**src/rtl/uart_pkg.sv**
```systemverilog
// Shared types and helpers for the parametrised UART-to-LED receiver.
package uart_pkg;

  typedef enum logic [2:0] {
    ST_IDLE,
    ST_START,
    ST_DATA,
    ST_PAR,
    ST_STOP,
    ST_WAIT_IDLE
  } rx_state_t;

  localparam int PAR_NONE = 0;
  localparam int PAR_EVEN = 1;
  localparam int PAR_ODD  = 2;

  // Clock cycles per 16x oversample tick, truncated.
  function automatic int baud_div(input int clk, input int baud);
    return clk / (baud * 16);
  endfunction

endpackage

```
**src/rtl/btn_debounce.sv**
```systemverilog
// Button synchroniser and debouncer: state follows the input once it has been stable.
// Latency: 2 sync cycles + DEBOUNCE_CYC + 1 cycles from a stable input edge.
// Backpressure: none; free-running.
module btn_debounce #(
  parameter int DEBOUNCE_CYC = 1_000_000
) (
  input  logic clk,
  input  logic rst,
  input  logic btn_async,
  output logic btn_state
);

  localparam int CW = $clog2(DEBOUNCE_CYC + 1);

  logic [1:0]    sync_q;
  logic [CW-1:0] cnt_q;
  logic          state_q;

  always_ff @(posedge clk) begin
    if (rst) begin
      sync_q  <= 2'b00;
      cnt_q   <= CW'(DEBOUNCE_CYC);
      state_q <= 1'b0;
    end else begin
      sync_q <= {sync_q[0], btn_async};
      // Any return to the accepted level restarts the stability window.
      if (sync_q[1] == state_q) begin
        cnt_q <= CW'(DEBOUNCE_CYC);
      end else if (cnt_q == '0) begin
        state_q <= sync_q[1];
        cnt_q   <= CW'(DEBOUNCE_CYC);
      end else begin
        cnt_q <= cnt_q - 1'b1;
      end
    end
  end

  assign btn_state = state_q;

endmodule

```
**src/rtl/uart_led_param.sv**
```systemverilog
// UART receiver (16x oversampling) that latches error-free frames onto LEDs, button rotates view.
// Latency: display, rx_valid and flags update 1 cycle after the stop-bit sample tick.
// Backpressure: none; frames arriving are always consumed.
module uart_led_param
  import uart_pkg::*;
#(
  parameter int CLK_FREQ     = 100_000_000,
  parameter int BAUD         = 115_200,
  parameter int DATA_BITS    = 8,
  parameter int PARITY       = 0,
  parameter int DEBOUNCE_CYC = 1_000_000
) (
  input  logic                 clk_pin,
  input  logic                 rst_pin,
  input  logic                 btn_pin,
  input  logic                 rxd_pin,
  output logic [DATA_BITS-1:0] led_pins,
  output logic                 rx_valid,
  output logic                 frame_err,
  output logic                 parity_err
);

  localparam int DIV  = baud_div(CLK_FREQ, BAUD);
  localparam int DW   = $clog2(DIV);
  localparam int HALF = DATA_BITS / 2;

  logic [DW-1:0]        div_q;
  logic                 tick;
  logic [1:0]           rxd_sync_q;
  logic                 rxd_s;
  logic                 btn_state;

  rx_state_t            state_q, state_d;
  logic [3:0]           sub_q, sub_d;
  logic [3:0]           bit_q, bit_d;
  logic [DATA_BITS-1:0] shift_q, shift_d;
  logic                 par_mis_q, par_mis_d;
  logic [DATA_BITS-1:0] disp_q, disp_d;
  logic                 valid_q, valid_d;
  logic                 ferr_q, ferr_d;
  logic                 perr_q, perr_d;
  logic                 exp_par;
  logic [DATA_BITS-1:0] rot_w;

  assign tick  = (div_q == DW'(DIV - 1));
  assign rxd_s = rxd_sync_q[1];

  always_ff @(posedge clk_pin) begin
    if (rst_pin) begin
      div_q      <= '0;
      rxd_sync_q <= 2'b11;
    end else begin
      div_q      <= tick ? '0 : div_q + 1'b1;
      rxd_sync_q <= {rxd_sync_q[0], rxd_pin};
    end
  end

  btn_debounce #(
    .DEBOUNCE_CYC(DEBOUNCE_CYC)
  ) u_btn (
    .clk       (clk_pin),
    .rst       (rst_pin),
    .btn_async (btn_pin),
    .btn_state (btn_state)
  );

  assign exp_par = (PARITY == PAR_ODD) ? ~(^shift_q) : ^shift_q;

  always_ff @(posedge clk_pin) begin
    if (rst_pin) begin
      state_q   <= ST_IDLE;
      sub_q     <= '0;
      bit_q     <= '0;
      shift_q   <= '0;
      par_mis_q <= 1'b0;
      disp_q    <= '0;
      valid_q   <= 1'b0;
      ferr_q    <= 1'b0;
      perr_q    <= 1'b0;
    end else begin
      state_q   <= state_d;
      sub_q     <= sub_d;
      bit_q     <= bit_d;
      shift_q   <= shift_d;
      par_mis_q <= par_mis_d;
      disp_q    <= disp_d;
      valid_q   <= valid_d;
      ferr_q    <= ferr_d;
      perr_q    <= perr_d;
    end
  end

  always_comb begin
    state_d   = state_q;
    sub_d     = sub_q;
    bit_d     = bit_q;
    shift_d   = shift_q;
    par_mis_d = par_mis_q;
    disp_d    = disp_q;
    valid_d   = 1'b0;
    ferr_d    = ferr_q;
    perr_d    = perr_q;
    if (tick) begin
      case (state_q)
        ST_IDLE: begin
          if (!rxd_s) begin
            state_d = ST_START;
            sub_d   = '0;
          end
        end
        ST_START: begin
          if (sub_q == 4'd7) begin
            sub_d = '0;
            if (!rxd_s) begin
              state_d   = ST_DATA;
              bit_d     = '0;
              par_mis_d = 1'b0;
            end else begin
              state_d = ST_IDLE;
            end
          end else begin
            sub_d = sub_q + 4'd1;
          end
        end
        ST_DATA: begin
          if (sub_q == 4'd15) begin
            sub_d   = '0;
            shift_d = {rxd_s, shift_q[DATA_BITS-1:1]};
            if (bit_q == 4'(DATA_BITS - 1)) begin
              state_d = (PARITY != PAR_NONE) ? ST_PAR : ST_STOP;
            end else begin
              bit_d = bit_q + 4'd1;
            end
          end else begin
            sub_d = sub_q + 4'd1;
          end
        end
        ST_PAR: begin
          if (sub_q == 4'd15) begin
            sub_d     = '0;
            par_mis_d = (rxd_s != exp_par);
            state_d   = ST_STOP;
          end else begin
            sub_d = sub_q + 4'd1;
          end
        end
        ST_STOP: begin
          if (sub_q == 4'd15) begin
            sub_d = '0;
            if (rxd_s && !par_mis_q) begin
              disp_d  = shift_q;
              valid_d = 1'b1;
              ferr_d  = 1'b0;
              perr_d  = 1'b0;
              state_d = ST_IDLE;
            end else if (rxd_s) begin
              perr_d  = 1'b1;
              state_d = ST_IDLE;
            end else begin
              ferr_d  = 1'b1;
              perr_d  = perr_q | par_mis_q;
              state_d = ST_WAIT_IDLE;
            end
          end else begin
            sub_d = sub_q + 4'd1;
          end
        end
        ST_WAIT_IDLE: begin
          // A break keeps restarting the 16-tick run of idle ones.
          if (!rxd_s) begin
            sub_d = '0;
          end else if (sub_q == 4'd15) begin
            state_d = ST_IDLE;
          end else begin
            sub_d = sub_q + 4'd1;
          end
        end
        default: state_d = ST_IDLE;
      endcase
    end
  end

  assign rot_w      = (disp_q << HALF) | (disp_q >> (DATA_BITS - HALF));
  assign led_pins   = btn_state ? rot_w : disp_q;
  assign rx_valid   = valid_q;
  assign frame_err  = ferr_q;
  assign parity_err = perr_q;

endmodule

```
**config.mk**
```make
export PLATFORM = ihp-sg13g2
export DESIGN_NAME = uart_led_param
export DESIGN_NICKNAME = d
export VERILOG_FILES = /design/src/rtl/uart_pkg.sv /design/src/rtl/btn_debounce.sv /design/src/rtl/uart_led_param.sv
export SDC_FILE = /design/constraint.sdc
export NUM_CORES = 1
export LEC_CHECK = 0
export BUFFER_PORTS_ARGS = -buffer_cell sg13g2_buf_1
export CAP_MARGIN = 20
export CORE_UTILIZATION = 35
export CTS_BUF_LIST = sg13g2_buf_16
export CTS_CLUSTER_DIAMETER = 30
export DETAILED_ROUTE_END_ITERATION = 10
export PLACE_DENSITY = 0.59
export REMOVE_ABC_BUFFERS = 1
export SETUP_SLACK_MARGIN = 0.2
export SLEW_MARGIN = 20
export SYNTH_ARGS = -nofsm -noshare
export SYNTH_HDL_FRONTEND = slang
export SYNTH_SLANG_ARGS = --single-unit
```
**constraint.sdc**
```tcl
create_clock -name clk_pin -period 2.3 [get_ports clk_pin]
set_clock_uncertainty 0.15 [all_clocks]
set_input_delay 0.23 -clock clk_pin [delete_from_list [all_inputs] [get_ports clk_pin]]
set_output_delay 0.23 -clock clk_pin [all_outputs]
set_load 0.005 [all_outputs]
```
==> results of run 1 <==
-- logic make-up (layout without fill, tap and decap cells) --
logic type	Yosys count	after routing	share of synthesized area
AOI/OAI and AO/OA	70	70	0.117
xor gates and xnor gates	19	19	0.0471
buffers and inverters	35	70	0.0406
DFF	62	62	0.519
muxes	4	4	0.0124
other	1	62	0.00124
and+or+nand+nor	168	168	0.262
-- through the flow --
stage	hold WS (ps)	setup slack, ps
after floorplan	93.2	884
after global placement	102	658
after detailed placement	100	623
after CTS	16.5	623
after global routing	1.03	480
final	26.3	615
-- layer usage --
layer	wire length (um)	GRT usage	up-vias
Metal2	4560	0.115	1138
Metal3	4310	0.0874	33
Metal4	109	0	4
Metal5	6	0	-
Metal1	-	-	1407
-- cell type report --
| cell class | count | area, um^2 | share of cell area |
|---|---|---|---|
| clock buffer | 17 | 771 | 0.107 |
| inverter | 19 | 103 | 0.0144 |
| timing repair buffer | 32 | 232 | 0.0324 |
| multi-input combinational | 261 | 2570 | 0.358 |
| sequential | 62 | 3040 | 0.423 |
| tie | 62 | 450 | 0.0627 |
| clock inverter | 2 | 10.9 | 0.00152 |
-- power by group through the flow --
stage	sequential (uW)	combinational, uW	clock (uW)
final	1460	46.6	1460
after floorplan	1470	31.4	0
after global routing	1460	54.1	1530
after detailed placement	1470	45.5	0
after CTS	1460	45.9	1490
after global placement	1470	45.6	0
-- registers in the layout, summed over array words and instances, names as in the netlist --
signal           count
sub_q                4
parity_err           1
bit_q                4
u_btn.cnt_q         20
frame_err            1
state_q              3
disp_q               8
par_mis_q            1
rx_valid             1
div_q                6
u_btn.btn_state      1
rxd_sync_q           2
shift_q              8
u_btn.sync_q         2
-- how the worst max path moves through the flow --
stage,end,slack (ps),depth (start not counted)
CTS,disp_q[7],620,6
global placement,u_btn.cnt_q[6],660,6
global route,disp_q[4],480,6
floorplan,disp_q[0],880,5
detailed placement,disp_q[2],620,6
finish,disp_q[3],610,6
-- cells in the final DEF, fill, tap and decap left out, types with 6 or more instances in the layout --
cell type  count
or3_1          6
xor2_1         7
buf_16        17
nor2b_1       15
tiehi         62
nand4_1        7
nand3_1       17
inv_1         21
o21ai_1       32
a21oi_1       26
dfrbpq_1      62
nor3_1        13
buf_1         32
nor4_1         6
nand2b_1      17
nand2_1       41
xnor2_1       12
a21o_1         6
nor2_1        26
-- worst max-delay path, delay by kind of cell, from the launching register on --
family,cells,cell delay [ps]
AOI/OAI and AO/OA,1,40
buffers and inverters,1,180
DFF,1,250
and+or+nand+nor,4,940
==> summary.txt, run 1 <==
Clocking
  – Clock sinks: 62
  – Clk Latency, worst-skew pair: 220 ps
  – TritonCTS clock tree: done
  – Clock-pin slew on the worst setup and hold paths: 20 ps
  – Longest Clk Path Bufs: 2
  – H-tree level count: 4
  – CTS buffer count: 17
  – Cts hold-fix bufs: 0
  – Clock root buffer: buf_16
  – PostCTS Resize Cnt: 0
  – Setup Fix Bufs, Post-CTS: 0

Timing
  – Fin crit period: 1690 ps
  – Worst slew pin tran: 411 ps
  – Fmax: 593 MHz
  – Final period util: 0.733
  – Max Slew Vio Count: 0
  – Setup TNS: 0 ps
  – Final setup viols: 0
  – Max-fanout violation count: 1
  – Final hold vios: 0
  – RSZ-0062 raised after global routing: no
  – Slew HR: 0.836

Setup path
  – CP endpoint kind: register
  – CP arrival: 1610 ps
  – Worst r2r src: sub_q[0]
  – Critical Path RT: 2230 ps
  – Kind of critical path: register to register
  – CP startpoint: sub_q[0]
  – Reg2Reg Depth: 6
  – R2r endpoint: disp_q[3]
  – Max incr delay on CP: 340 ps
  – Max stage delay cell, worst path: nand4_1
  – Worst Path Max Fanout: 8
  – Crit start category: register
  – Crit-path cells: and4_1, nand4_1, nor4_2, buf_1, nand2_1, o21ai_1
  – Flop-to-flop setup slack: 610 ps

Global routing
  – Tot GR Track Use: 0.0500
  – Vias in the first global route: 2,617
  – Pin count of the biggest net entering global routing: 17
  – Initial antenna violation count: 0
  – Remaining Overflow, GRT: 0
  – Global-route wire length before repair: 15,100 um

Floorplan
  – Height of the die: 164 um
  – Die area: 0.0270 mm^2
  – I/O pin cnt: 15
  – Core Footprint: 0.0160 mm^2
  – Row count: 33
  – Die X: 164 um
  – N_taps: 0
  – Initial core utilization: 0.365

Detailed routing
  – Vias per inst: 5.67
  – Routed via count: 2,582
  – Iter 0 DRT Violations: 142
  – Antenna-violating nets left: 0
  – Per-cell routed wire length: 19.8 um
  – First-pass iteration count of the detailed router: 4
  – Residual DRC count: 0
  – DRT Wirelength: 8990 um

Power
  – Max VDD drop: 12.6 mV
  – PwrDens: 414 mW/mm^2
  – Internal power: 2530 uW
  – Clock network fraction of design power: 0.492
  – Comb power frac: 0.016
  – Sequential share of power: 0.492
  – P_sw: 435 uW
  – Switching Share: 0.147
  – LEAKAGE: 0.592 uW
  – Overall power: 2970 uW

Cells and area
  – Area grow syn2layout: 22.6%
  – Final std cells w/o fill: 455
  – Fill cell count: 956
  – Share of cells above drive strength 1: 0.0462
  – Post-Layout Inst Area: 0.00717 mm^2
  – Antenna diodes: 0
  – Final core occ: 0.447
  – # nets final: 459

Yosys
  – Post-synthesis cell type count: 30
  – Share of the synthesized area in the top cell type: 0.519
  – Top_reg_cell synth: dfrbpq_1
  – Cell taking the most area after synthesis: dfrbpq_1
  – YS warnings: 1
  – Post-synthesis sequential area ratio: 0.519
  – Commonest cells in the synthesized netlist: 62 x dfrbpq_1, 41 x nand2_1, 32 x o21ai_1
  – Post-Synthesis Cells: 359
  – Syn Std Cell Area: 0.00585 mm^2
  – Flops & latches, synth: 62
  – Main area contributors after synthesis: dfrbpq_1 52%, nand2_1 5.1%, o21ai_1 5.0%
  – Count leader, synth: dfrbpq_1
  – Mapped Avg Cell Area: 16.3 um^2

Worst hold path
  – Hold Path End: rxd_sync_q[0]
  – HP Start: rxd_pin
  – Hold path depth: 2
  – Hold Path Class: input port to register

Placed design
  – Dpl cells: 436
  – Placer Congestion: 0.483
  – DP Wirelength: 6590 um
  – IO Port Bufs: 14
  – Area of placed instances: 0.00639 mm^2

Job
  – Maxcap violations: 0

Status
  – Failing checks: max-fanout violations
  – Status: finished with violations
Power figures use the tool's default switching activity.
==> inputs of run 2 (changes only) <==
- clock period: 2.3 -> 1.6 ns (I/O delays scaled with it)
==> summary.txt, run 2 (synthesis results as in run 1) <==
Timing
  – Max-fanout violation count: 1 (unchanged)
  – Worst slew pin tran: 239 ps (was 411 ps)
  – Max Slew Vio Count: 0 (unchanged)
  – RSZ-0062 raised after global routing: yes (was no)
  – Worst Hold Margin: 107 ps (was 26.3 ps)
  – Setup ws final: 230 ps (was 615 ps)
  – Fin crit period: 1370 ps (was 1690 ps)
  – Slew HR: 0.905 (was 0.836)
  – Final setup viols: 0 (unchanged)
  – Setup TNS: 0 ps (unchanged)
  – Final hold vios: 0 (unchanged)
  – Final period util: 0.856 (was 0.733)
  – Fmax: 730 MHz (was 593 MHz)

Cells and area
  – Most frequent cells in the layout: 62 x tiehi, 56 x buf_1, 50 x dfrbpq_1 (was 62 x dfrbpq_1, 62 x tiehi, 41 x nand2_1)
  – Area of the multi-input gates: 0.00265 mm^2 (was 0.00257 mm^2)
  – Max FFs per register: 20 (unchanged)
  – # nets final: 503 (was 459)
  – Fill cell count: 934 (was 956)
  – Antenna diodes: 0 (unchanged)
  – Commonest non-fill, non-tap cell in the layout: tiehi
  – Area grow syn2layout: 31.4% (was 22.6%)
  – Final core occ: 0.479 (was 0.447)
  – Share of cells above drive strength 1: 0.136 (was 0.0462)
  – Biggest register: u_btn.cnt_q (unchanged)
  – Register area: 0.00306 mm^2 (was 0.00304 mm^2)
  – Biggest regs: u_btn.cnt_q (20), disp_q (8), shift_q (8) (unchanged)

Status
  – Status: finished with violations (unchanged)
  – Failing checks: max-fanout violations (unchanged)

Detailed routing
  – Iter 0 DRT Violations: 140 (was 142)
  – Antenna-violating nets left: 0 (unchanged)
  – First-pass iteration count of the detailed router: 4 (unchanged)
  – Vias per inst: 5.38 (was 5.67)
  – Routed via count: 2,686 (was 2,582)
  – Residual DRC count: 0 (unchanged)
  – Per-cell routed wire length: 19.3 um (was 19.8 um)
  – DRT Wirelength: 9610 um (was 8990 um)

Setup path
  – Critical Path RT: 1540 ps (was 2230 ps)
  – Flop-to-flop setup slack: 230 ps (was 610 ps)
  – Reg2Reg Depth: 6 (unchanged)
  – CP arrival: 1310 ps (was 1610 ps)
  – Worst Path Max Fanout: 5 (was 8)
  – Worst r2r src: div_q[2] (was sub_q[0])
  – Crit start category: register (unchanged)
  – R2r endpoint: state_q[1] (was disp_q[3])
  – Kind of critical path: register to register (unchanged)
  – CP startpoint: div_q[2] (was sub_q[0])
  – CP endpoint kind: register (unchanged)

Placed design
  – Placer Congestion: 0.453 (was 0.483)
  – Dpl ws: 75.2 ps (was 623 ps)
  – DP Wirelength: 6750 um (was 6590 um)
  – IO Port Bufs: 14 (unchanged)

Floorplan
  – I/O pin cnt: 15 (unchanged)
  – Core Footprint: 0.0160 mm^2 (unchanged)
  – Initial core utilization: 0.365 (unchanged)
  – Die X: 164 um (unchanged)
  – Die area: 0.0270 mm^2 (unchanged)
  – Height of the die: 164 um (unchanged)
  – Row count: 33 (unchanged)
  – N_taps: 0 (unchanged)

Power
  – PwrDens: 557 mW/mm^2 (was 414 mW/mm^2)
  – LEAKAGE: 0.566 uW (was 0.592 uW)
  – Max VDD drop: 14.9 mV (was 12.6 mV)

Job
  – Maxcap violations: 0 (unchanged)

Worst hold path
  – Hold path depth: 1 (was 2)
  – HP Start: u_btn.sync_q[0] (was rxd_pin)
  – Hold Path End: u_btn.sync_q[1] (was rxd_sync_q[0])
  – Hold Path Class: register to register (was input port to register)

Clocking
  – Clk Latency, worst-skew pair: 210 ps (was 220 ps)
  – Longest Clk Path Bufs: 2 (unchanged)
  – H-tree level count: 4 (unchanged)
  – TritonCTS clock tree: done (unchanged)
  – Clock-pin slew on the worst setup and hold paths: 20 ps (about the same)
  – Clock root buffer: buf_16 (unchanged)
  – CTS buffer count: 17 (unchanged)
  – Clock sinks: 62 (unchanged)

Global routing
  – Initial antenna violation count: 0 (unchanged)
  – Global-route wire length before repair: 15,200 um (was 15,100 um)
  – Tot GR Track Use: 0.0504 (was 0.0500)
  – Vias in the first global route: 2,639 (was 2,617)
  – Pin count of the biggest net entering global routing: 17 (unchanged)
  – Remaining Overflow, GRT: 0 (unchanged)
-- run 2: through the flow --
stage | power (uW) | std cells | area [um^2]
2_1_floorplan | 2160 | 404 | 6160
3_3_place_gp | 2180 | 450 | 6500
3_5_place_dp | 2190 | 450 | 6500
4_1_cts | 4300 | 474 | 7370
5_1_grt | 4390 | 499 | 7690
6_report | 4280 | 499 | 7690
-- run 2: worst max-delay path by stage --
stage          slack (ps)              end
4_1_cts               200  u_btn.cnt_q[11]
3_5_place_dp           80  u_btn.cnt_q[12]
6_report              230       state_q[1]
3_3_place_gp           80   u_btn.cnt_q[8]
5_1_grt               140  u_btn.btn_state
2_1_floorplan         180        disp_q[0]
-- run 2: layer usage --
layer / track usage / wire length (um)
Metal2: 0.118 / 5260
Metal3: 0.0861 / 4270
Metal4: 0 / 87
Metal5: 0 / 0
-- run 2: layout make-up --
type,count,share of cell area
clock buffers,17,0.100
flip-flops and latches,62,0.398
inverters,19,0.0134
tie cells,62,0.0585
repair buffers,76,0.0837
multi-input cells,261,0.345
clock inverters,2,0.00142
-- run 2: critical path, stage by stage (launching register included) --
cell      delay, ps
dfrbpq_1        220
nand3_1         210
nor3_2          160
o21ai_1          70
a221oi_1        140
buf_2           150
mux2_1          160
-- run 2: timing repair --
| item | CTS | global route |
|---|---|---|
| hold buffers | 2 | 0 |
| hold endpoints to repair | 2 | 0 |
| setup endpoints to repair | 29 | 50 |
| setup buffers | 3 | 25 |
| cloned | 0 | 0 |
| pin swaps | 4 | 14 |
| resized for setup | 4 | 40 |
-- run 2: power breakdown --
| part | switching, uW | internal, uW |
|---|---|---|
| Clock | 566 | 1530 |
| Sequential | 9.31 | 2090 |
| Combinational | 52.9 | 31.2 |
